==> src/rtl/hazard_sequencer_pkg.sv <==
// rtl/hazard_sequencer_pkg.sv - shared types and widths for the hazard sequencer
//
// Purpose: FSM state encoding, register-index width and watchdog counter
// width shared by hazard_sequencer and hazard_watchdog.
// Ports: none (package).
package hazard_sequencer_pkg;

  localparam int REG_W  = 5;
  localparam int WAIT_W = 8;

  typedef enum logic {
    RUN      = 1'b0,
    MEM_WAIT = 1'b1
  } state_t;

endpackage

==> src/rtl/hazard_watchdog.sv <==
// rtl/hazard_watchdog.sv - wait-cycle counter with sticky timeout error
//
// Purpose: counts cycles spent waiting on a data-memory access and raises a
// sticky error once the wait reaches TIMEOUT cycles without completion.
// Ports:
//   clk_i   in  clock, rising edge
//   rst_i   in  asynchronous active-high reset
//   en      in  count this cycle (FSM is waiting)
//   clear   in  restart the count (FSM is entering the wait)
//   ready   in  access completes this cycle
//   err     out sticky timeout flag, cleared only by rst_i
import hazard_sequencer_pkg::*;

module hazard_watchdog #(
  parameter int TIMEOUT = 64
) (
  input  logic clk_i,
  input  logic rst_i,
  input  logic en,
  input  logic clear,
  input  logic ready,
  output logic err
);

  localparam logic [WAIT_W-1:0] LIMIT = WAIT_W'(TIMEOUT - 1);
  localparam logic [WAIT_W-1:0] SAT   = '1;

  logic [WAIT_W-1:0] cnt;

  always_ff @(posedge clk_i or posedge rst_i) begin
    if (rst_i) begin
      cnt <= '0;
      err <= 1'b0;
    end else begin
      if (clear) begin
        cnt <= '0;
      end else if (en && (cnt != SAT)) begin
        cnt <= cnt + 1'b1;
      end
      // The count is 0 in the first waiting cycle, so LIMIT is hit in the
      // TIMEOUT-th waiting cycle; the flag is visible from the next one.
      if (en && !ready && (cnt >= LIMIT)) begin
        err <= 1'b1;
      end
    end
  end

endmodule

==> src/rtl/hazard_sequencer.sv <==
// rtl/hazard_sequencer.sv - pipeline stall/bubble/flush controller with memory-wait freeze
//
// Purpose: decides PC/IF-ID write enables, ID/EX bubble, IF/ID flush and
// whole-pipeline freeze for the 5-stage core. Priority: freeze > load-use > flush.
// Optional feature macro: HAZARD_PERF_CNT_EN (stall and flush counters).
// Ports:
//   clk_i, rst_i          clock (rising) and async active-high reset
//   IF_ID_Rs1_i/Rs2_i     source registers of the instruction in ID
//   ID_EX_MemRead_i/Rd_i  load flag and destination of the instruction in EX
//   Branch_taken_i        branch/jump in ID resolved taken
//   dmem_req_i            MEM stage issues a data-memory access
//   dmem_ready_i          data memory completes the access
//   PCWrite_o, IF_ID_Write_o, NoOp_o, IF_ID_Flush_o, freeze_o  control outputs
//   err_o                 sticky watchdog error
//   stall_cnt_o, flush_cnt_o  perf counters (HAZARD_PERF_CNT_EN only)
import hazard_sequencer_pkg::*;

module hazard_sequencer #(
  parameter int TIMEOUT = 64
) (
  input  logic             clk_i,
  input  logic             rst_i,
  input  logic [REG_W-1:0] IF_ID_Rs1_i,
  input  logic [REG_W-1:0] IF_ID_Rs2_i,
  input  logic             ID_EX_MemRead_i,
  input  logic [REG_W-1:0] ID_EX_Rd_i,
  input  logic             Branch_taken_i,
  input  logic             dmem_req_i,
  input  logic             dmem_ready_i,
  output logic             PCWrite_o,
  output logic             IF_ID_Write_o,
  output logic             NoOp_o,
  output logic             IF_ID_Flush_o,
  output logic             freeze_o,
`ifdef HAZARD_PERF_CNT_EN
  output logic [31:0]      stall_cnt_o,
  output logic [31:0]      flush_cnt_o,
`endif
  output logic             err_o
);

  state_t state, state_next;
  logic   load_use;
  logic   wait_entry;

  assign load_use = ID_EX_MemRead_i && (ID_EX_Rd_i != '0) &&
                    ((ID_EX_Rd_i == IF_ID_Rs1_i) || (ID_EX_Rd_i == IF_ID_Rs2_i));

  always_ff @(posedge clk_i or posedge rst_i) begin
    if (rst_i) begin
      state <= RUN;
    end else begin
      state <= state_next;
    end
  end

  always_comb begin
    state_next    = state;
    freeze_o      = 1'b0;
    PCWrite_o     = 1'b1;
    IF_ID_Write_o = 1'b1;
    NoOp_o        = 1'b0;
    IF_ID_Flush_o = 1'b0;
    wait_entry    = 1'b0;

    case (state)
      RUN: begin
        if (dmem_req_i && !dmem_ready_i) begin
          freeze_o   = 1'b1;
          wait_entry = 1'b1;
          state_next = MEM_WAIT;
        end
      end
      MEM_WAIT: begin
        if (dmem_ready_i) begin
          state_next = RUN;
        end else begin
          freeze_o = 1'b1;
        end
      end
      default: state_next = RUN;
    endcase

    if (freeze_o) begin
      PCWrite_o     = 1'b0;
      IF_ID_Write_o = 1'b0;
    end else if (load_use) begin
      // A taken branch here is dropped; it is still asserted next cycle
      // once the bubble has removed the load from EX.
      PCWrite_o     = 1'b0;
      IF_ID_Write_o = 1'b0;
      NoOp_o        = 1'b1;
    end else if (Branch_taken_i) begin
      IF_ID_Flush_o = 1'b1;
    end
  end

  hazard_watchdog #(
    .TIMEOUT(TIMEOUT)
  ) u_watchdog (
    .clk_i (clk_i),
    .rst_i (rst_i),
    .en    (state == MEM_WAIT),
    .clear (wait_entry),
    .ready (dmem_ready_i),
    .err   (err_o)
  );

`ifdef HAZARD_PERF_CNT_EN
  always_ff @(posedge clk_i or posedge rst_i) begin
    if (rst_i) begin
      stall_cnt_o <= '0;
      flush_cnt_o <= '0;
    end else begin
      if (!PCWrite_o) begin
        stall_cnt_o <= stall_cnt_o + 32'd1;
      end
      if (IF_ID_Flush_o) begin
        flush_cnt_o <= flush_cnt_o + 32'd1;
      end
    end
  end
`endif

endmodule

==> config.mk <==
export PLATFORM = ihp-sg13g2
export DESIGN_NAME = hazard_sequencer
export DESIGN_NICKNAME = d
export VERILOG_FILES = /design/src/rtl/hazard_sequencer_pkg.sv /design/src/rtl/hazard_watchdog.sv /design/src/rtl/hazard_sequencer.sv
export SDC_FILE = /design/constraint.sdc
export NUM_CORES = 1
export LEC_CHECK = 0
export ABC_AREA = 1
export CORE_UTILIZATION = 25
export DETAILED_ROUTE_END_ITERATION = 12
export DONT_BUFFER_PORTS = 1
export PLACE_DENSITY = 0.36
export REMOVE_ABC_BUFFERS = 1
export SYNTH_ARGS = -nofsm -noshare
export SYNTH_HDL_FRONTEND = slang
export SYNTH_SLANG_ARGS = --single-unit
==> constraint.sdc <==
create_clock -name clk_i -period 1.7 [get_ports clk_i]
set_input_delay 0.34 -clock clk_i [delete_from_list [all_inputs] [get_ports clk_i]]
set_output_delay 0.34 -clock clk_i [all_outputs]
set_load 0.02 [all_outputs]
==> ihp-sg13g2_excerpts/config.mk <==
# From ihp-sg13g2/config.mk (excerpt)
# A value set with ?= is a default, which the design's own settings replace.
export DONT_USE_CELLS += \
sg13g2_lgcp_1 \
sg13g2_sighold \
sg13g2_slgcp_1 \
sg13g2_dfrbp_2
export MIN_ROUTING_LAYER    ?= Metal2
export MAX_ROUTING_LAYER    ?= Metal5
==> ihp-sg13g2_excerpts/tech.lef <==
# From ihp-sg13g2/lef/sg13g2_tech.lef (excerpt)
LAYER Metal1
  TYPE ROUTING ;
  DIRECTION HORIZONTAL ;
  PITCH 0.42 ;
  WIDTH 0.16 ;
END Metal1
LAYER Metal2
  TYPE ROUTING ;
  DIRECTION VERTICAL ;
  PITCH 0.48 ;
  WIDTH 0.20 ;
END Metal2
LAYER Metal3
  TYPE ROUTING ;
  DIRECTION HORIZONTAL ;
  PITCH 0.42 ;
  WIDTH 0.20 ;
END Metal3
LAYER Metal4
  TYPE ROUTING ;
  DIRECTION VERTICAL ;
  PITCH 0.48 ;
  WIDTH 0.20 ;
END Metal4
LAYER Metal5
  TYPE ROUTING ;
  DIRECTION HORIZONTAL ;
  PITCH 0.42 ;
  WIDTH 0.20 ;
END Metal5
# From ihp-sg13g2/lef/sg13g2_stdcell.lef (excerpt)
SITE CoreSite
  CLASS CORE ;
  SIZE 0.48 BY 3.78 ;
END CoreSite
==> ihp-sg13g2_excerpts/setRC.tcl <==
# From ihp-sg13g2/setRC.tcl (excerpt)
# Resistance in kohm and capacitance in pF, per um of wire. Final timing uses extracted values instead.
set_layer_rc -layer Metal2 -resistance 2.53519E-03 -capacitance 1.69121E-04
set_layer_rc -layer Metal3 -resistance 1.54329E-03 -capacitance 1.82832E-04
set_layer_rc -layer Metal4 -resistance 6.31424E-04 -capacitance 1.66454E-04
set_layer_rc -layer Metal5 -resistance 6.84051E-04 -capacitance 8.57431E-05
set_wire_rc -signal -resistance 2.07259E-03 -capacitance 1.73072E-04
set_wire_rc -clock -resistance 2.48603E-03 -capacitance 1.44812E-04
==> ihp-sg13g2_excerpts/cells.lib <==
/* Excerpt of the cell library that the flow read, with its values unchanged. Cells: for some kinds
   of gate, the type with the most total area after synthesis of run 1. Some cells of the worst
   setup path after layout of run 1 are included. Delay tables are given for some arcs of that path,
   cut to the rows and columns near its slews and loads. Everything else is left out. */
/* ihp-sg13g2/lib/sg13g2_stdcell_typ_1p20V_25C.lib */
library (sg13g2_stdcell_typ_1p20V_25C) {
  delay_model : table_lookup;
  capacitive_load_unit (1,pf);
  leakage_power_unit : "1pW";
  time_unit : "1ns";
  voltage_unit : "1V";
  nom_temperature : 25;
  nom_voltage : 1.2;
  operating_conditions (sg13g2_stdcell_typ_1p20V_25C) {
    process : 1;
    temperature : 25;
    voltage : 1.2;
  }
  lu_table_template (TIMING_DELAY_7x7ds1) {
    variable_1 : input_net_transition;
    variable_2 : total_output_net_capacitance;
  }
  cell (sg13g2_a21oi_1) {
    area : 9.072;
    pin (Y) {
      direction : "output";
      function : "!((A1*A2)+B1)";
      timing () {
        related_pin : "A2";
        timing_sense : negative_unate;
        timing_type : combinational;
        cell_rise (TIMING_DELAY_7x7ds1) {
          index_1 ("0.0186, 0.0966, 0.174");
          index_2 ("0.0234, 0.039, 0.0648");
          values ( \
            "0.186451, 0.276798, 0.42621", \
            "0.219637, 0.310125, 0.459486", \
            "0.247476, 0.338835, 0.488364" \
          );
        }
      }
    }
    pin (A1) {
      direction : "input";
      capacitance : 0.00301392;
      rise_capacitance : 0.00298592;
      fall_capacitance : 0.00304192;
    }
    pin (A2) {
      direction : "input";
      capacitance : 0.00304949;
      rise_capacitance : 0.00309582;
      fall_capacitance : 0.00300316;
    }
    pin (B1) {
      direction : "input";
      capacitance : 0.00287829;
      rise_capacitance : 0.0029488;
      fall_capacitance : 0.00280779;
    }
  }
  cell (sg13g2_dfrbpq_1) {
    area : 48.9888;
    cell_leakage_power : 510.516;
    pin (Q) {
      direction : "output";
      function : "IQ";
      timing () {
        related_pin : "CLK";
        timing_sense : non_unate;
        timing_type : rising_edge;
        cell_rise (TIMING_DELAY_7x7ds1) {
          index_1 ("0.0186, 0.0966, 0.174");
          index_2 ("0.001, 0.0234, 0.039");
          values ( \
            "0.156312, 0.221556, 0.264872", \
            "0.193883, 0.259702, 0.303134", \
            "0.219552, 0.28525, 0.328671" \
          );
        }
      }
    }
    pin (CLK) {
      direction : "input";
      capacitance : 0.00276968;
      rise_capacitance : 0.00296935;
      fall_capacitance : 0.00253673;
    }
    pin (D) {
      direction : "input";
      capacitance : 0.00141962;
      rise_capacitance : 0.00140953;
      fall_capacitance : 0.00142972;
    }
    pin (RESET_B) {
      direction : "input";
      capacitance : 0.00508666;
      rise_capacitance : 0.00509659;
      fall_capacitance : 0.00507838;
    }
    ff (IQ,IQN) {
      clear : "RESET_B'";
      clocked_on : "CLK";
      next_state : "D";
    }
  }
  cell (sg13g2_inv_1) {
    area : 5.4432;
    cell_leakage_power : 63.0032;
    pin (Y) {
      direction : "output";
      function : "!(A)";
      timing () {
        related_pin : "A";
        timing_sense : negative_unate;
        timing_type : combinational;
        cell_fall (TIMING_DELAY_7x7ds1) {
          index_1 ("0.0186, 0.0966");
          index_2 ("0.001, 0.0234, 0.039, 0.0648");
          values ( \
            "0.0198838, 0.0721482, 0.106608, 0.163526", \
            "0.0396842, 0.11785, 0.155482, 0.21366" \
          );
        }
      }
    }
    pin (A) {
      direction : "input";
      capacitance : 0.00286745;
      rise_capacitance : 0.0029192;
      fall_capacitance : 0.00281571;
    }
  }
  cell (sg13g2_nand2_1) {
    area : 7.2576;
    cell_leakage_power : 81.2456;
    pin (Y) {
      direction : "output";
      function : "!(A*B)";
    }
    pin (A) {
      direction : "input";
      capacitance : 0.00288593;
      rise_capacitance : 0.00292764;
      fall_capacitance : 0.00284422;
    }
    pin (B) {
      direction : "input";
      capacitance : 0.00297812;
      rise_capacitance : 0.00309603;
      fall_capacitance : 0.0028602;
    }
  }
  cell (sg13g2_nand2b_1) {
    area : 9.072;
    pin (Y) {
      direction : "output";
      function : "!(!A_N*B)";
      timing () {
        related_pin : "A_N";
        timing_sense : positive_unate;
        timing_type : combinational;
        cell_rise (TIMING_DELAY_7x7ds1) {
          index_1 ("0.174, 0.3294");
          index_2 ("0.001, 0.0234");
          values ( \
            "0.106475, 0.173123", \
            "0.136113, 0.205001" \
          );
        }
      }
    }
    pin (A_N) {
      direction : "input";
      capacitance : 0.00224218;
      rise_capacitance : 0.0022721;
      fall_capacitance : 0.00221226;
    }
    pin (B) {
      direction : "input";
      capacitance : 0.00302537;
      rise_capacitance : 0.00314371;
      fall_capacitance : 0.00290704;
    }
  }
  cell (sg13g2_nor2_1) {
    area : 7.2576;
    cell_leakage_power : 82.9235;
    pin (Y) {
      direction : "output";
      function : "!(A+B)";
    }
    pin (A) {
      direction : "input";
      capacitance : 0.00304068;
      rise_capacitance : 0.00301218;
      fall_capacitance : 0.00306918;
    }
    pin (B) {
      direction : "input";
      capacitance : 0.00291906;
      rise_capacitance : 0.00299277;
      fall_capacitance : 0.00284534;
    }
  }
  cell (sg13g2_xnor2_1) {
    area : 14.5152;
    cell_leakage_power : 194.767;
    pin (Y) {
      direction : "output";
      function : "!(A^B)";
    }
    pin (A) {
      direction : "input";
      capacitance : 0.00562179;
      rise_capacitance : 0.00565498;
      fall_capacitance : 0.0055886;
    }
    pin (B) {
      direction : "input";
      capacitance : 0.00508831;
      rise_capacitance : 0.00510961;
      fall_capacitance : 0.00506701;
    }
  }
}
Word level (Yosys, flattened, before mapping)
Index checks and enable logic that the tools add are counted.

word-level totals
  flip-flop bits (word level) = 10
  input bits = 21
  output and inout bits = 6
  logic and storage cells = 32

operators by class
  $add $sub $neg = 1
  $lt $le $gt $ge = 1
  equal/unequal tests = 3
  mux-type cells = 13
  bitwise gates (word level) = 1
  reductions and logical operators = 10

operator list
  cell                 count
  $mux 8               2
  $eq 5x5->1           2
  $mux 1               10
  $add 8x1->8 const B  1
  $ge 8x6->1 const B   1
  $ne 8x8->1 const B   1
  $logic_and 1x1->1    6
  $reduce_bool 5->1    1
  $pmux 1 s2           1
  $reduce_bool 2->1    1
  $logic_not 1->1      1
  $logic_or 1x1->1     1
  $not 1->1            1

Longest topological paths before layout
Gate-level depths: netlist of run 1.

  depth after elaboration = 5
  mapped depth = 9
  gate-level depth less buffers = 8

By module
Synthesis of run 1 repeated with hierarchy kept, for this count alone.

second synthesis, totals
  cells, all modules = 97
  area, all modules = 1270.1 um2

by module, submodules not included
  module            instances  cells an instance  area an instance (um2)  seq. area each (um2)
  hazard_watchdog   1          61                 889.1                   440.9
  hazard_sequencer  1          36                 381.0                   49.0

Worst setup path after synthesis of run 1
OpenSTA, ideal clock, no wires.

  kind = in2out
  start point = in ID_EX_Rd_i[3]
  end point = out PCWrite_o
  arrival time = 0.963 ns
  required time = 1.360 ns
  setup slack = 0.397 ns
  stages = 7
  buffers on the path = 1
  path through = nor4_1 > nand2b_1 > and2_1 > nand2_1 > nand2b_1 > inv_1 > buf_1

between the ends
  longest elaborated chain between the ends = 5
  elaborated cells between the ends (all ways) = 8
  those cells by class = 2 x eq/ne; 2 x mux; 4 x reduce/logical

RTL lines
  item                                                   RTL line                                        source
  start: declaration                                     hazard_sequencer.sv:26                          input logic [REG_W-1:0] ID_EX_Rd_i,
  $eq 5x5->1 or $reduce_bool 5->1 (tied branches)        hazard_sequencer.sv:47, hazard_sequencer.sv:46
  $logic_or 1x1->1 or $logic_and 1x1->1 (tied branches)  hazard_sequencer.sv:47, hazard_sequencer.sv:46
  $logic_and 1x1->1 *                                    hazard_sequencer.sv:46                          assign load_use = ID_EX_MemRead_i && (ID_EX_Rd_i != '0) &&
  $mux 1 * (2 in a row)                                  -
  end: declaration                                       hazard_sequencer.sv:30                          output logic PCWrite_o,

Mark *: on every way between the ends. The rest lies on a longest branch, timed or not.

Worst setup path in the final report of run 1
  start point = reg state
  end point = out IF_ID_Write_o

between the ends
  longest elaborated chain between the ends = 3

RTL lines
  item                      RTL line                source
  start: declaration        hazard_sequencer.sv:42  state_t state, state_next;
  start signal: assignment  hazard_sequencer.sv:53  state <= state_next;
  $not 1->1                 -
  $pmux 1 s2 *              hazard_sequencer.sv:66  case (state)
  named net freeze_o        hazard_sequencer.sv:34  output logic freeze_o,
  $mux 1 *                  hazard_sequencer.sv:84  if (freeze_o) begin
  end: declaration          hazard_sequencer.sv:31  output logic IF_ID_Write_o,

The timed path passes the listed nets; every way through them passes the cells marked *.

The excerpt's cells in the synthesized netlist of run 1
cells by type
  library cell      count  total area (um2)
  dfrbpq_1          10     489.9
  nand2_1           28     203.2
  xnor2_1           7      101.6
  nor2_1            12     87.1
  inv_1             12     65.3
  nand2b_1          4      36.3
  a21oi_1           1      9.1
  other types (11)  28     283.0
  all cells         102    1275.5

Cell delays on the worst setup path of the routed design of run 1
Extracted parasitics: loads include the wires, and delays are computed at the effective capacitance, not at the whole load.

start of the path
  kind = reg2out
  clock arrival at the launching flip-flop = 0.1686 ns

arcs
  library cell  pins      edge in and out  input wire delay (ns)  input slew (ns)  fanout  load (pF)  arc delay (ns)
  dfrbpq_1      CLK -> Q  rise -> rise     0.0000                 0.0426           3       0.0115     0.1986
  inv_1         A -> Y    rise -> fall     0.0001                 0.0560           4       0.0161     0.0729
  a21oi_1       A2 -> Y   fall -> rise     0.0001                 0.0621           4       0.0315     0.2516
  nand2b_1      A_N -> Y  rise -> rise     0.0004                 0.2782           2       0.0068     0.1438
  inv_1         A -> Y    rise -> fall     0.0000                 0.0473           2       0.0430     0.1330

at the end point
  arrival time = 0.9698 ns
  required time = 1.3600 ns
  setup slack = 0.3902 ns

==> results, run 1 <==
- Buffers inserted during clock tree synthesis total 3.
- The worst setup path is of the reg -> out kind.
- Synthesis produced 102 cells.
- After clock tree synthesis, the setup repair step added 0 buffers.
- The most common cell after layout, fill and taps aside is sg13g2_nand2_1.
- The pin count of the biggest net entering global routing is 8.
- During I/O placement, the number of pins put on the boundary was 27.
- The die covers 0.01133 sq mm.
- After clock tree synthesis, the clock-pin slew on the worst setup and hold paths is 0.04 ns.
- The Metal4 layer usage reported by global route is 0%.
- From left edge to right edge, the die measures 106.4 microns.
- The number of remaining DRC errors is 0.
- The setup clock skew after layout is 0.001198 ns.
- For this run, global-route usage on Metal2 was measured as 7.034%.
- The count of maximum capacitance violations is 0.
- The class of the tightest hold or removal check is reg -> reg.
- The transition time at the pin with the least slew margin is 0.3485 ns.
- The tree is rooted in a sg13g2_buf_4.
- For this run, the post-layout net count is 129.
- The hold buffer count at CTS is 0.
- The area growth from synthesis to final layout is 3.983%.
- The repair_antennas step left the layout with diodes totalling 0.
- The final max-slew violation count is 0.
- The TritonCTS clock tree is done.
- The critical path launch point type is a flip-flop.
- Clock latency on the worst-skew pair, taken at its later pin, is 0.17 ns.
- Of the available clock period, the critical path in the final layout requires 77.05%.
- For this design, the sink count on the clock tree is 10.
- The proportion of layout cells with a drive suffix above 1 is 4.717%.
- Derived from the worst setup path, the maximum achievable clock frequency is 0.7635 GHz.
- The final-report setup violation count is 0.
- The post-synth design cell area is 0.001276 sq mm.
- Before antenna repair, the detailed router went through 2 iterations.
- For this configuration, the core starts out at a cell density of 26.39%.
- The cell leakage power is 221.0 nW.
- After detailed routing, the total wire length is 2458 microns.
- Gates resized during post-CTS repair numbered 0.
- In this run the number of H-tree levels came out at 1.
- The count of nets left with antenna violations once routing finished came out at 0.
- The clock passes through at most 2 buffers.
- Routability-driven placement finished with a final weighted congestion of 0.5226.
- The detailed router finished its first iteration with 13 violations.
- The setup slack of the critical path after layout is 0.3902 ns.
- STA puts the critical path data arrival time at 0.97 ns.
- In this run the most used layer during global routing was Metal2.
- The count of input and output buffers is 0.
- The HPWL reported at the end of detailed placement is 2035 microns.
- The worst setup path is captured at a primary output.
- The synthesized design contains 10 register bits.
- From bottom edge to top edge, the die measures 106.4 microns.
- The initialized floorplan defines 18 standard-cell rows.
- The number of global-route vias before repair came to 645.
- For this run, the number of Yosys warnings is 1.
- Power comes to 0.6106 mW.
- The initial antenna violation count is 0.
- The source of the worst hold timing path is state$_DFF_PP0_.
- Setup repair after global routing left no endpoint under its margin.
- In the layout the commonest cells are sg13g2_nand2_1 (28), sg13g2_inv_1 (12), sg13g2_nor2_1 (12), sg13g2_dfrbpq_1 (10), sg13g2_xnor2_1 (7).
- The clock period minus final worst setup slack is 1.310 ns.
- The final worst hold slack is 0.3060 ns.
- Tracing the worst setup path back leads to its startpoint at state$_DFF_PP0_.
- The run finished with clean final reports.
- The normalized max-slew margin is 86.10%.
- Power spread over the standard cell area amounts to 460.3 mW/mm^2.
- Dividing the detail-routed via count by the number of cells gives 5.557.
- Tap insertion was completed with 0 tapcells.
- The number of hold-slack violations in the final timing report is 0.
- The wire length per cell after detailed routing is 23.19 microns.
- The worst setup timing slack at the placement stage is 0.3929 ns.
- Along the worst path, the maximum fanout reaches 4.
- Global routing finished with a remaining overflow of 0.
- Of the synthesized area, sequential elements account for 38.41%.
- The overall routing resource usage is 3.325%.
- The Metal3 track demand over resource in global routing is 6.303%.
- The launch point of the worst reg-to-reg path is u_watchdog.cnt[0]$_DFFE_PP0P_.
- The maximum vdd ir drop is 0.002701 V.
- The setup TNS is 0 ns.
- The total vias in the final route is 589.
- The synthesized area per cell is 12.51 sq um.
- The required time at the worst-slack endpoint is 1.36 ns.
- The netlist uses 18 different library cells.
- The first-pass GRT wire length is 3967 microns.
- The region available for standard cell placement spans 0.004834 sq mm.
- The max-fanout violation count is 0.
[cell type report]
cell class	count	area [sq um]
clock buffer	3	43.55
fill	353	3507
timing repair buffer	2	14.52
inverter	12	65.32
sequential	10	489.9
multi-input combinational	79	713.1
[power breakdown]
| group | internal [mW] | switching [mW] | total [mW] |
|---|---|---|---|
| clock network | 0.0648 | 0.0553 | 0.120 |
| logic | 0.0420 | 0.0522 | 0.0943 |
| registers | 0.371 | 0.0248 | 0.396 |
| total | 0.478 | 0.132 | 0.611 |
[worst max-delay path: stages (launching register included)]
cell             delay (ns)
sg13g2_dfrbpq_1        0.20
sg13g2_inv_1           0.07
sg13g2_a21oi_1         0.25
sg13g2_nand2b_1        0.14
sg13g2_inv_1           0.13
[final timing paths]
check / to / slack, ns / cells past startpoint
worst min-delay path: u_watchdog.cnt[0]$_DFFE_PP0P_ / 0.31 / 2
min in group asynchronous: u_watchdog.cnt[0]$_DFFE_PP0P_ / 0.40 / 1
max in group asynchronous: u_watchdog.cnt[4]$_DFFE_PP0P_ / 1.05 / 2
worst max-delay path: IF_ID_Write_o / 0.39 / 4
worst min register to register: u_watchdog.cnt[0]$_DFFE_PP0P_ / 0.31 / 2
worst max register to register: u_watchdog.cnt[6]$_DFFE_PP0P_ / 0.46 / 6
[flip-flops by register name, summed over array words and instances, names as in the netlist]
| name | count |
|---|---|
| u_watchdog.err | 1 |
| u_watchdog.cnt | 8 |
| state | 1 |
[cells in the mapped netlist (all sizes together)]
cell / number / share of area [%]
nand2: 29 / 17
inv: 12 / 5.1
nor2: 12 / 6.8
dfrbpq: 10 / 38
nor3: 7 / 5.5
xnor2: 7 / 8.0
nand3: 5 / 3.6
nand2b: 4 / 2.8
nor2b: 4 / 2.8
o21ai: 3 / 2.1
xor2: 3 / 3.4
nand4: 2 / 1.7
a21oi: 1 / 0.71
and2: 1 / 0.71
buf: 1 / 0.57
nor4: 1 / 0.85
[layer usage]
metal,part of all wire [%],vias to the layer above,wire length [microns]
Metal5,0,-,0
Metal4,0,0,0
Metal3,52,0,1287
Metal2,48,254,1171
Metal1,-,335,-
[kinds of logic after synthesis]
group                     share of synthesized area (%)
buffers and inverters                             5.690
AOI/OAI and AO/OA                                 2.845
xor gates and xnor gates                          11.38
DFF                                               38.41
and+or+nand+nor                                   41.68
[per-stage QoR]
step / util (%) / instances / area, sq um
floorplan: - / 101 / 1268
global placement: 26.54 / 103 / 1283
detailed placement: 26.54 / 103 / 1283
CTS: 27.44 / 106 / 1326
global route: 27.44 / 106 / 1326
finish: 27.44 / 106 / 1326
Note: power is estimated with default switching activity, not from simulation.
==> run 2: changes to the inputs <==
==> constraint.sdc (replaced) <==
create_clock -name clk_i -period 1.31 [get_ports clk_i]
set_input_delay 0.262 -clock clk_i [delete_from_list [all_inputs] [get_ports clk_i]]
set_output_delay 0.262 -clock clk_i [all_outputs]
set_load 0.02 [all_outputs]
==> run 2 against run 1 <==
- combinational power increased by 34%
- final cell count increased by 2.8%
- critical path depth increased by 2
- total power increased by 30%
- largest power group unchanged
- hold slack got worse by 0.057 ns
- utilization increased by 0.45 points
==> results, run 2 (same netlist as run 1, synthesis figures left out) <==
- The required time at the worst-slack endpoint was 1.05 ns (was 1.36 ns).
- The class of the tightest hold or removal check is in -> reg (was reg -> reg).
- The end of the worst hold path was u_watchdog.err$_DFFE_PP0P_ (was u_watchdog.cnt[0]$_DFFE_PP0P_).
- The count of maximum capacitance violations came to 0 (unchanged).
- The final critical path takes up 88.08% of the cycle.
- The total iterations of the first detailed-routing run is 2 (unchanged).
- Cell-by-cell trace of the critical path: nor4_1 -> nand2b_1 -> and2_1 -> nand2_1 -> nand2b_1 -> nor2b_1 (was inv_1 -> a21oi_1 -> nand2b_1 -> inv_1).
- The worst endpoint data arrival time came to 0.89 ns (was 0.97 ns).
- The final max-slew violation count is 0 (unchanged).
- The die footprint is 0.01133 sq mm (unchanged).
- The worst-path cell with the longest stage delay was sg13g2_nor2b_1 (was sg13g2_a21oi_1).
- The initial antenna violation count came to 0 (unchanged).
- Unrepaired setup endpoints after global routing: false (unchanged).
- The worst flop-to-flop path endpoint is u_watchdog.cnt[6]$_DFFE_PP0P_ (unchanged).
- The HPWL reported at the end of detailed placement is 2014 microns (was 2035 microns).
- The number of clock sinks was 10 (unchanged).
- The hold buffer count at CTS is 0 (unchanged).
- The flip-flop count of the largest register after layout came to 8 (unchanged).
- The number of rows created at floorplan is 18 (unchanged).
- The cell family with the largest share of critical-path delay was simple AND/OR/NAND/NOR gates (was compound AO/OA/AOI/OAI gates).
- The number of placed I/O pins is 27 (unchanged).
- Run status: completed (unchanged).
- The critical path start-end classification is in -> out (was reg -> out).
- The slack of the worst reg-to-reg path is 0.24 ns (was 0.46 ns).
- The cell seen most often among critical-path stages is sg13g2_nand2b_1 (was sg13g2_inv_1).
- The proportion of layout cells with a drive suffix above 1 is 4.587% (was 4.717%).
- The buffers plus inverters on the worst setup path came to 0 (was 2).
- The clock period minus final worst setup slack is 1.154 ns.
- The wire length per cell after detailed routing is 22.02 microns (was 23.19 microns).
- The die height is 106.4 microns (unchanged).
- The cell leakage power came to 218.1 nW (was 221.0 nW).
- The setup TNS is 0 ns (unchanged).
- The total wire length came to 2400 microns (was 2458 microns).
- The antenna diode count is 0 (unchanged).
- The maximum fanout count along the critical path was 3 (was 4).
- The number of hold-slack violations in the final timing report is 0 (unchanged).
- The transition time at the pin with the least slew margin came to 0.2075 ns (was 0.3485 ns).
- Based on the critical path, the design can be clocked at up to 0.8667 GHz.
- The TritonCTS clock tree was done (unchanged).
- The normalized max-slew margin is 91.72% (was 86.10%).
- The instance count along the most critical hold path is 3 (was 2).
- The critical path launch point type is an input pin (was flip-flop).
- The count of antenna-violating nets left after detailed routing was 0 (unchanged).
- The launch point of the worst reg-to-reg path is u_watchdog.cnt[0]$_DFFE_PP0P_ (unchanged).
- The number of tap instances came to 0 (unchanged).
- The total vias in the final route is 589 (unchanged).
- The total congestion overflow is 0 (unchanged).
- The final weighted congestion in routability-driven placement is 0.5071 (was 0.5226).
- The clock input transition at the sequential cells of the worst setup and hold paths is 0.04 ns (about the same).
- The pin count of the biggest net entering global routing is 8 (unchanged).
- The number of CTS-inserted buffers was 3 (unchanged).
- The number of cells traversed by the worst register-to-register path is 7 (was 6).
- The setup clock skew after layout was 0.004318 ns (was 0.001198 ns).
- The core region area is 0.004834 sq mm (unchanged).
- The most common cell after layout, fill and taps aside is sg13g2_nand2_1 (unchanged).
- The final-report setup violation count came to 0 (unchanged).
- The effective utilization at floorplan is 26.39% (unchanged).
- The total power of the final layout came to 0.7916 mW (was 0.6106 mW).
- The initial DRC count is 47 (was 13).
- The number of global-route vias before repair is 684 (was 645).
- The max-fanout violation count is 0 (unchanged).
- Highest-count cells in the layout ignoring fill and taps: sg13g2_nand2_1 (28), sg13g2_inv_1 (12), sg13g2_nor2_1 (12), sg13g2_dfrbpq_1 (10), sg13g2_xnor2_1 (7) (unchanged).
- The H-tree depth came to 1 (unchanged).
- The source of the worst hold timing path is dmem_ready_i (was state$_DFF_PP0_).
- The final worst hold slack came to 0.2488 ns (was 0.3060 ns).
- The final core utilization is 27.89% (was 27.44%).
- The endpoint type of the worst setup path is a primary output (unchanged).
- The first-pass GRT wire length is 3981 microns (was 3967 microns).
- The overall routing resource usage is 3.297% (was 3.325%).
- Largest registers: u_watchdog.cnt: 8 flops, state: 1 flops, u_watchdog.err: 1 flops (unchanged).
- The maximum vdd ir drop came to 0.002392 V (was 0.002701 V).
- The post-route cell area is 0.001348 sq mm (was 0.001326 sq mm).
- The maximum count of clock buffers along a single path came to 2 (unchanged).
- The ratio of total power to cell area is 587.2 mW/mm^2 (was 460.3 mW/mm^2).
- The number of nets in the finished design is 132 (was 129).
- The number of gates given a new drive strength after cts is 0 (unchanged).
- The maximum cell stage delay along the critical path is 0.18 ns (was 0.25 ns).
- The average via count per standard cell is 5.404 (was 5.557).
- The area growth from synthesis to final layout is 5.690% (was 3.983%).
- The number of post-CTS setup repair buffers was 0 (unchanged).
- The register name with the most flops is u_watchdog.cnt (unchanged).
- The root cell of the clock tree is sg13g2_buf_4 (unchanged).
- The total cell area at the placement stage is 0.001305 sq mm (was 0.001283 sq mm).
- The die boundary width is 106.4 microns (unchanged).
- The later-pin clock latency in the skew report came to 0.17 ns (about the same).
- The count of input and output buffers is 0 (unchanged).
- The number of remaining DRC errors is 0 (unchanged).
run 2: tightest hold or removal path, cell delays in order:
cell and delay, ns:
sg13g2_nor2_1 0.03, sg13g2_o21ai_1 0.04, sg13g2_nand2b_1 0.05
run 2: worst max-delay path by stage:
stage	depth (start not counted)	slack [ns]	start	end
2_1_floorplan	6	0.24	ID_EX_Rd_i[3]	IF_ID_Flush_o
3_3_place_gp	6	0.18	ID_EX_Rd_i[3]	IF_ID_Flush_o
3_5_place_dp	6	0.16	ID_EX_Rd_i[3]	IF_ID_Flush_o
4_1_cts	6	0.16	ID_EX_Rd_i[3]	IF_ID_Flush_o
5_1_grt	6	0.07	ID_EX_Rd_i[3]	IF_ID_Flush_o
6_report	6	0.16	ID_EX_Rd_i[3]	IF_ID_Flush_o
run 2: per-stage QoR:
step,std cells,setup slack (ns)
2_1_floorplan,101,0.2399
3_3_place_gp,106,0.1752
3_5_place_dp,106,0.1556
4_1_cts,109,0.1552
5_1_grt,109,0.06508
6_report,109,0.1562
run 2: power by group:
part | total, mW | switching (mW) | internal [mW]
Combinational | 0.126 | 0.0702 | 0.0559
Clock | 0.151 | 0.0672 | 0.0840
Sequential | 0.514 | 0.0322 | 0.482
run 2: final cells by class:
type / count / area [sq um]
Sequential cell: 10 / 489.9
Fill cell: 352 / 3485
Clock buffer: 3 / 43.55
Timing Repair Buffer: 5 / 36.29
Multi-Input combinational cell: 79 / 713.1
Inverter: 12 / 65.32
run 2: layer usage:
layer	track usage [%]	routed length, microns
Metal4	0	18
Metal5	0	0
Metal2	7.555	1187
Metal3	5.811	1194
==> run 3: changes to the inputs <==
--- a/config.mk
+++ b/config.mk
@@ -9,7 +9,9 @@
 export CORE_UTILIZATION = 25
 export DETAILED_ROUTE_END_ITERATION = 12
 export DONT_BUFFER_PORTS = 1
+export GPL_TIMING_DRIVEN = 0
 export PLACE_DENSITY = 0.36
+export RECOVER_POWER = 50
 export REMOVE_ABC_BUFFERS = 1
 export SYNTH_ARGS = -nofsm -noshare
 export SYNTH_HDL_FRONTEND = slang
==> run 3 against run 2 <==
- register-to-register slack worse by 0.10 ns
- wire length up 5.3%
- sequential power about the same
- worst setup slack worse by 0.020 ns
- largest cell class unchanged
- largest power group unchanged
==> results, run 3 (same netlist as run 1, synthesis figures left out) <==
- The final-report setup violation count is 0 (unchanged).
- The endpoint type of the worst setup path is a flip-flop (was primary output).
- The total wire length came to 2527 microns (was 2400 microns).
- Highest-count cells in the layout ignoring fill and taps: sg13g2_nand2_1 (28), sg13g2_inv_1 (12), sg13g2_nor2_1 (12), sg13g2_dfrbpq_1 (10), sg13g2_xnor2_1 (7) (unchanged).
- The core region area is 0.004834 sq mm (unchanged).
- The launch point of the worst reg-to-reg path is u_watchdog.cnt[0]$_DFFE_PP0P_ (unchanged).
- Largest registers: u_watchdog.cnt: 8 flops, state: 1 flops, u_watchdog.err: 1 flops (unchanged).
- The post-route cell area came to 0.001346 sq mm (was 0.001348 sq mm).
- The area growth from synthesis to final layout is 5.547% (was 5.690%).
- The cell leakage power is 218.1 nW (about the same).
- The maximum cell stage delay along the critical path was 0.27 ns (was 0.18 ns).
- The wire length per cell after detailed routing is 23.62 microns (was 22.02 microns).
- The effective utilization at floorplan is 26.39% (unchanged).
- The number of cells traversed by the worst register-to-register path came to 6 (was 7).
- The number of nets in the finished design is 130 (was 132).
- The TritonCTS clock tree is done (unchanged).
- The end of the worst hold path is state$_DFF_PP0_ (was u_watchdog.err$_DFFE_PP0P_).
- The number of hold-slack violations in the final timing report was 0 (unchanged).
- The maximum fanout count along the critical path is 7 (was 3).
- The final core utilization came to 27.85% (was 27.89%).
- The setup TNS is 0 ns (unchanged).
- The clock period minus final worst setup slack is 1.173 ns (was 1.154 ns).
- The H-tree depth is 1 (unchanged).
- The critical path start-end classification is reg -> reg (was in -> out).
- The highest attainable clock frequency is 0.8522 GHz (was 0.8667 GHz).
- The share of the clock period used by the worst path is 89.57% (was 88.08%).
- The worst endpoint data arrival time is 1.23 ns (was 0.89 ns).
- The maximum count of clock buffers along a single path is 2 (unchanged).
- Cell-by-cell trace of the critical path: nand3_1 -> nor3_2 -> nand4_1 -> nand2_2 -> nand2_1 -> nand2_1 (was nor4_1 -> nand2b_1 -> and2_1 -> nand2_1 -> nand2b_1 -> nor2b_1).
- The count of input and output buffers is 0 (unchanged).
- The transition time at the pin with the least slew margin came to 0.3569 ns (was 0.2075 ns).
- The root cell of the clock tree is sg13g2_buf_4 (unchanged).
- The buffers plus inverters on the worst setup path is 0 (unchanged).
- Unrepaired setup endpoints after global routing: true (was false).
- The normalized max-slew margin is 85.77% (was 91.72%).
- The final worst hold slack was 0.1828 ns (was 0.2488 ns).
- The number of CTS-inserted buffers came to 3 (unchanged).
- The max-fanout violation count is 0 (unchanged).
- The setup clock skew after layout came to 0.001349 ns (was 0.004318 ns).
- The flip-flop count of the largest register after layout is 8 (unchanged).
- The total vias in the final route is 612 (was 589).
- The total congestion overflow is 0 (unchanged).
- The count of maximum capacitance violations is 0 (unchanged).
- The cell seen most often among critical-path stages is sg13g2_nand2_1 (was sg13g2_nand2b_1).
- The pin count of the biggest net entering global routing is 9 (was 8).
- The register name with the most flops is u_watchdog.cnt (unchanged).
- The worst flop-to-flop path endpoint is u_watchdog.cnt[5]$_DFFE_PP0P_ (was u_watchdog.cnt[6]$_DFFE_PP0P_).
- The total iterations of the first detailed-routing run is 3 (was 2).
- The total power of the final layout was 0.7933 mW (was 0.7916 mW).
- The average via count per standard cell was 5.720 (was 5.404).
- The final weighted congestion in routability-driven placement came to 0.5332 (was 0.5071).
- The worst-path cell with the longest stage delay is sg13g2_nand4_1 (was sg13g2_nor2b_1).
- The count of antenna-violating nets left after detailed routing came to 0 (unchanged).
- The HPWL reported at the end of detailed placement is 2018 microns (was 2014 microns).
- The clock input transition at the sequential cells of the worst setup and hold paths is 0.04 ns (about the same).
- The instance count along the most critical hold path came to 1 (was 3).
- The most common cell after layout, fill and taps aside is sg13g2_nand2_1 (unchanged).
- The source of the worst hold timing path is dmem_ready_i (unchanged).
- The overall routing resource usage is 3.334% (was 3.297%).
- Run status: completed (unchanged).
- The proportion of layout cells with a drive suffix above 1 came to 6.542% (was 4.587%).
- The ratio of total power to cell area is 589.3 mW/mm^2 (was 587.2 mW/mm^2).
- The total cell area at the placement stage is 0.001276 sq mm (was 0.001305 sq mm).
- The required time at the worst-slack endpoint is 1.36 ns (was 1.05 ns).
- The critical path launch point type is a flip-flop (was input pin).
- The number of remaining DRC errors came to 0 (unchanged).
- The total stage count of the critical path was 6 (unchanged).
- The initial DRC count is 27 (was 47).
- The cell family with the largest share of critical-path delay is simple AND/OR/NAND/NOR gates (unchanged).
- The slack of the worst reg-to-reg path is 0.14 ns (was 0.24 ns).
- The die height is 106.4 microns (unchanged).
- The antenna diode count came to 0 (unchanged).
- The number of global-route vias before repair is 647 (was 684).
- The number of placed I/O pins is 27 (unchanged).
- The number of clock sinks is 10 (unchanged).
- The final max-slew violation count is 0 (unchanged).
- The later-pin clock latency in the skew report is 0.17 ns (about the same).
- The initial antenna violation count is 0 (unchanged).
- The class of the tightest hold or removal check is in -> reg (unchanged).
- The number of tap instances came to 0 (unchanged).
- The maximum vdd ir drop is 0.002478 V (was 0.002392 V).
- The first-pass GRT wire length is 3960 microns (was 3981 microns).
- The number of rows created at floorplan was 18 (unchanged).
- The die footprint is 0.01133 sq mm (unchanged).
- The die boundary width is 106.4 microns (unchanged).
run 3: cell types whose count changed in the layout (fill, tap and decap cells not counted), sizes merged:
cell / delta
buf: -2
run 3: timing repair:
action                     4_1_cts  5_1_grt
setup endpoints to repair        0       10
hold buffers                     0        0
setup buffers                    0        2
gates resized for setup          0        2
run 3: power breakdown:
| part | total (mW) | internal [mW] | switching (mW) |
|---|---|---|---|
| Combinational | 0.124 | 0.0546 | 0.0698 |
| Sequential | 0.516 | 0.482 | 0.0343 |
| Clock | 0.153 | 0.0840 | 0.0685 |
| Total | 0.793 | 0.620 | 0.173 |
run 3: worst max-delay path by stage:
stage,slack [ns],endpoint,start
3_3_place_gp,-0.02,u_watchdog.cnt[6]$_DFFE_PP0P_,dmem_req_i
6_report,0.14,u_watchdog.cnt[5]$_DFFE_PP0P_,u_watchdog.cnt[0]$_DFFE_PP0P_
5_1_grt,-0.01,u_watchdog.cnt[2]$_DFFE_PP0P_,u_watchdog.cnt[0]$_DFFE_PP0P_
3_5_place_dp,-0.02,u_watchdog.cnt[5]$_DFFE_PP0P_,dmem_req_i
4_1_cts,0.03,u_watchdog.cnt[6]$_DFFE_PP0P_,u_watchdog.cnt[0]$_DFFE_PP0P_
2_1_floorplan,0.24,IF_ID_Flush_o,ID_EX_Rd_i[3]
run 3: layout make-up:
cell class | instances | area, sq um
multi-input combinational | 79 | 725.8
fill | 352 | 3487
inverter | 12 | 65.32
sequential | 10 | 489.9
clock buffer | 3 | 43.55
timing repair buffer | 3 | 21.77
run 3: per-stage QoR:
step,setup WS (ns),instances
global route,-0.01449,107
detailed placement,-0.02213,102
floorplan,0.2399,101
CTS,0.03370,105
global placement,-0.02039,101
finish,0.1366,107
run 3: per-layer routing:
metal / wire (microns) / up-vias / GRT usage, % / part of all wire, %
Metal5: 0 / - / 0 / 0
Metal4: 20 / 0 / 0 / 0.79
Metal3: 1276 / 6 / 6.139 / 50
Metal2: 1230 / 270 / 7.295 / 49
Metal1: - / 336 / - / -
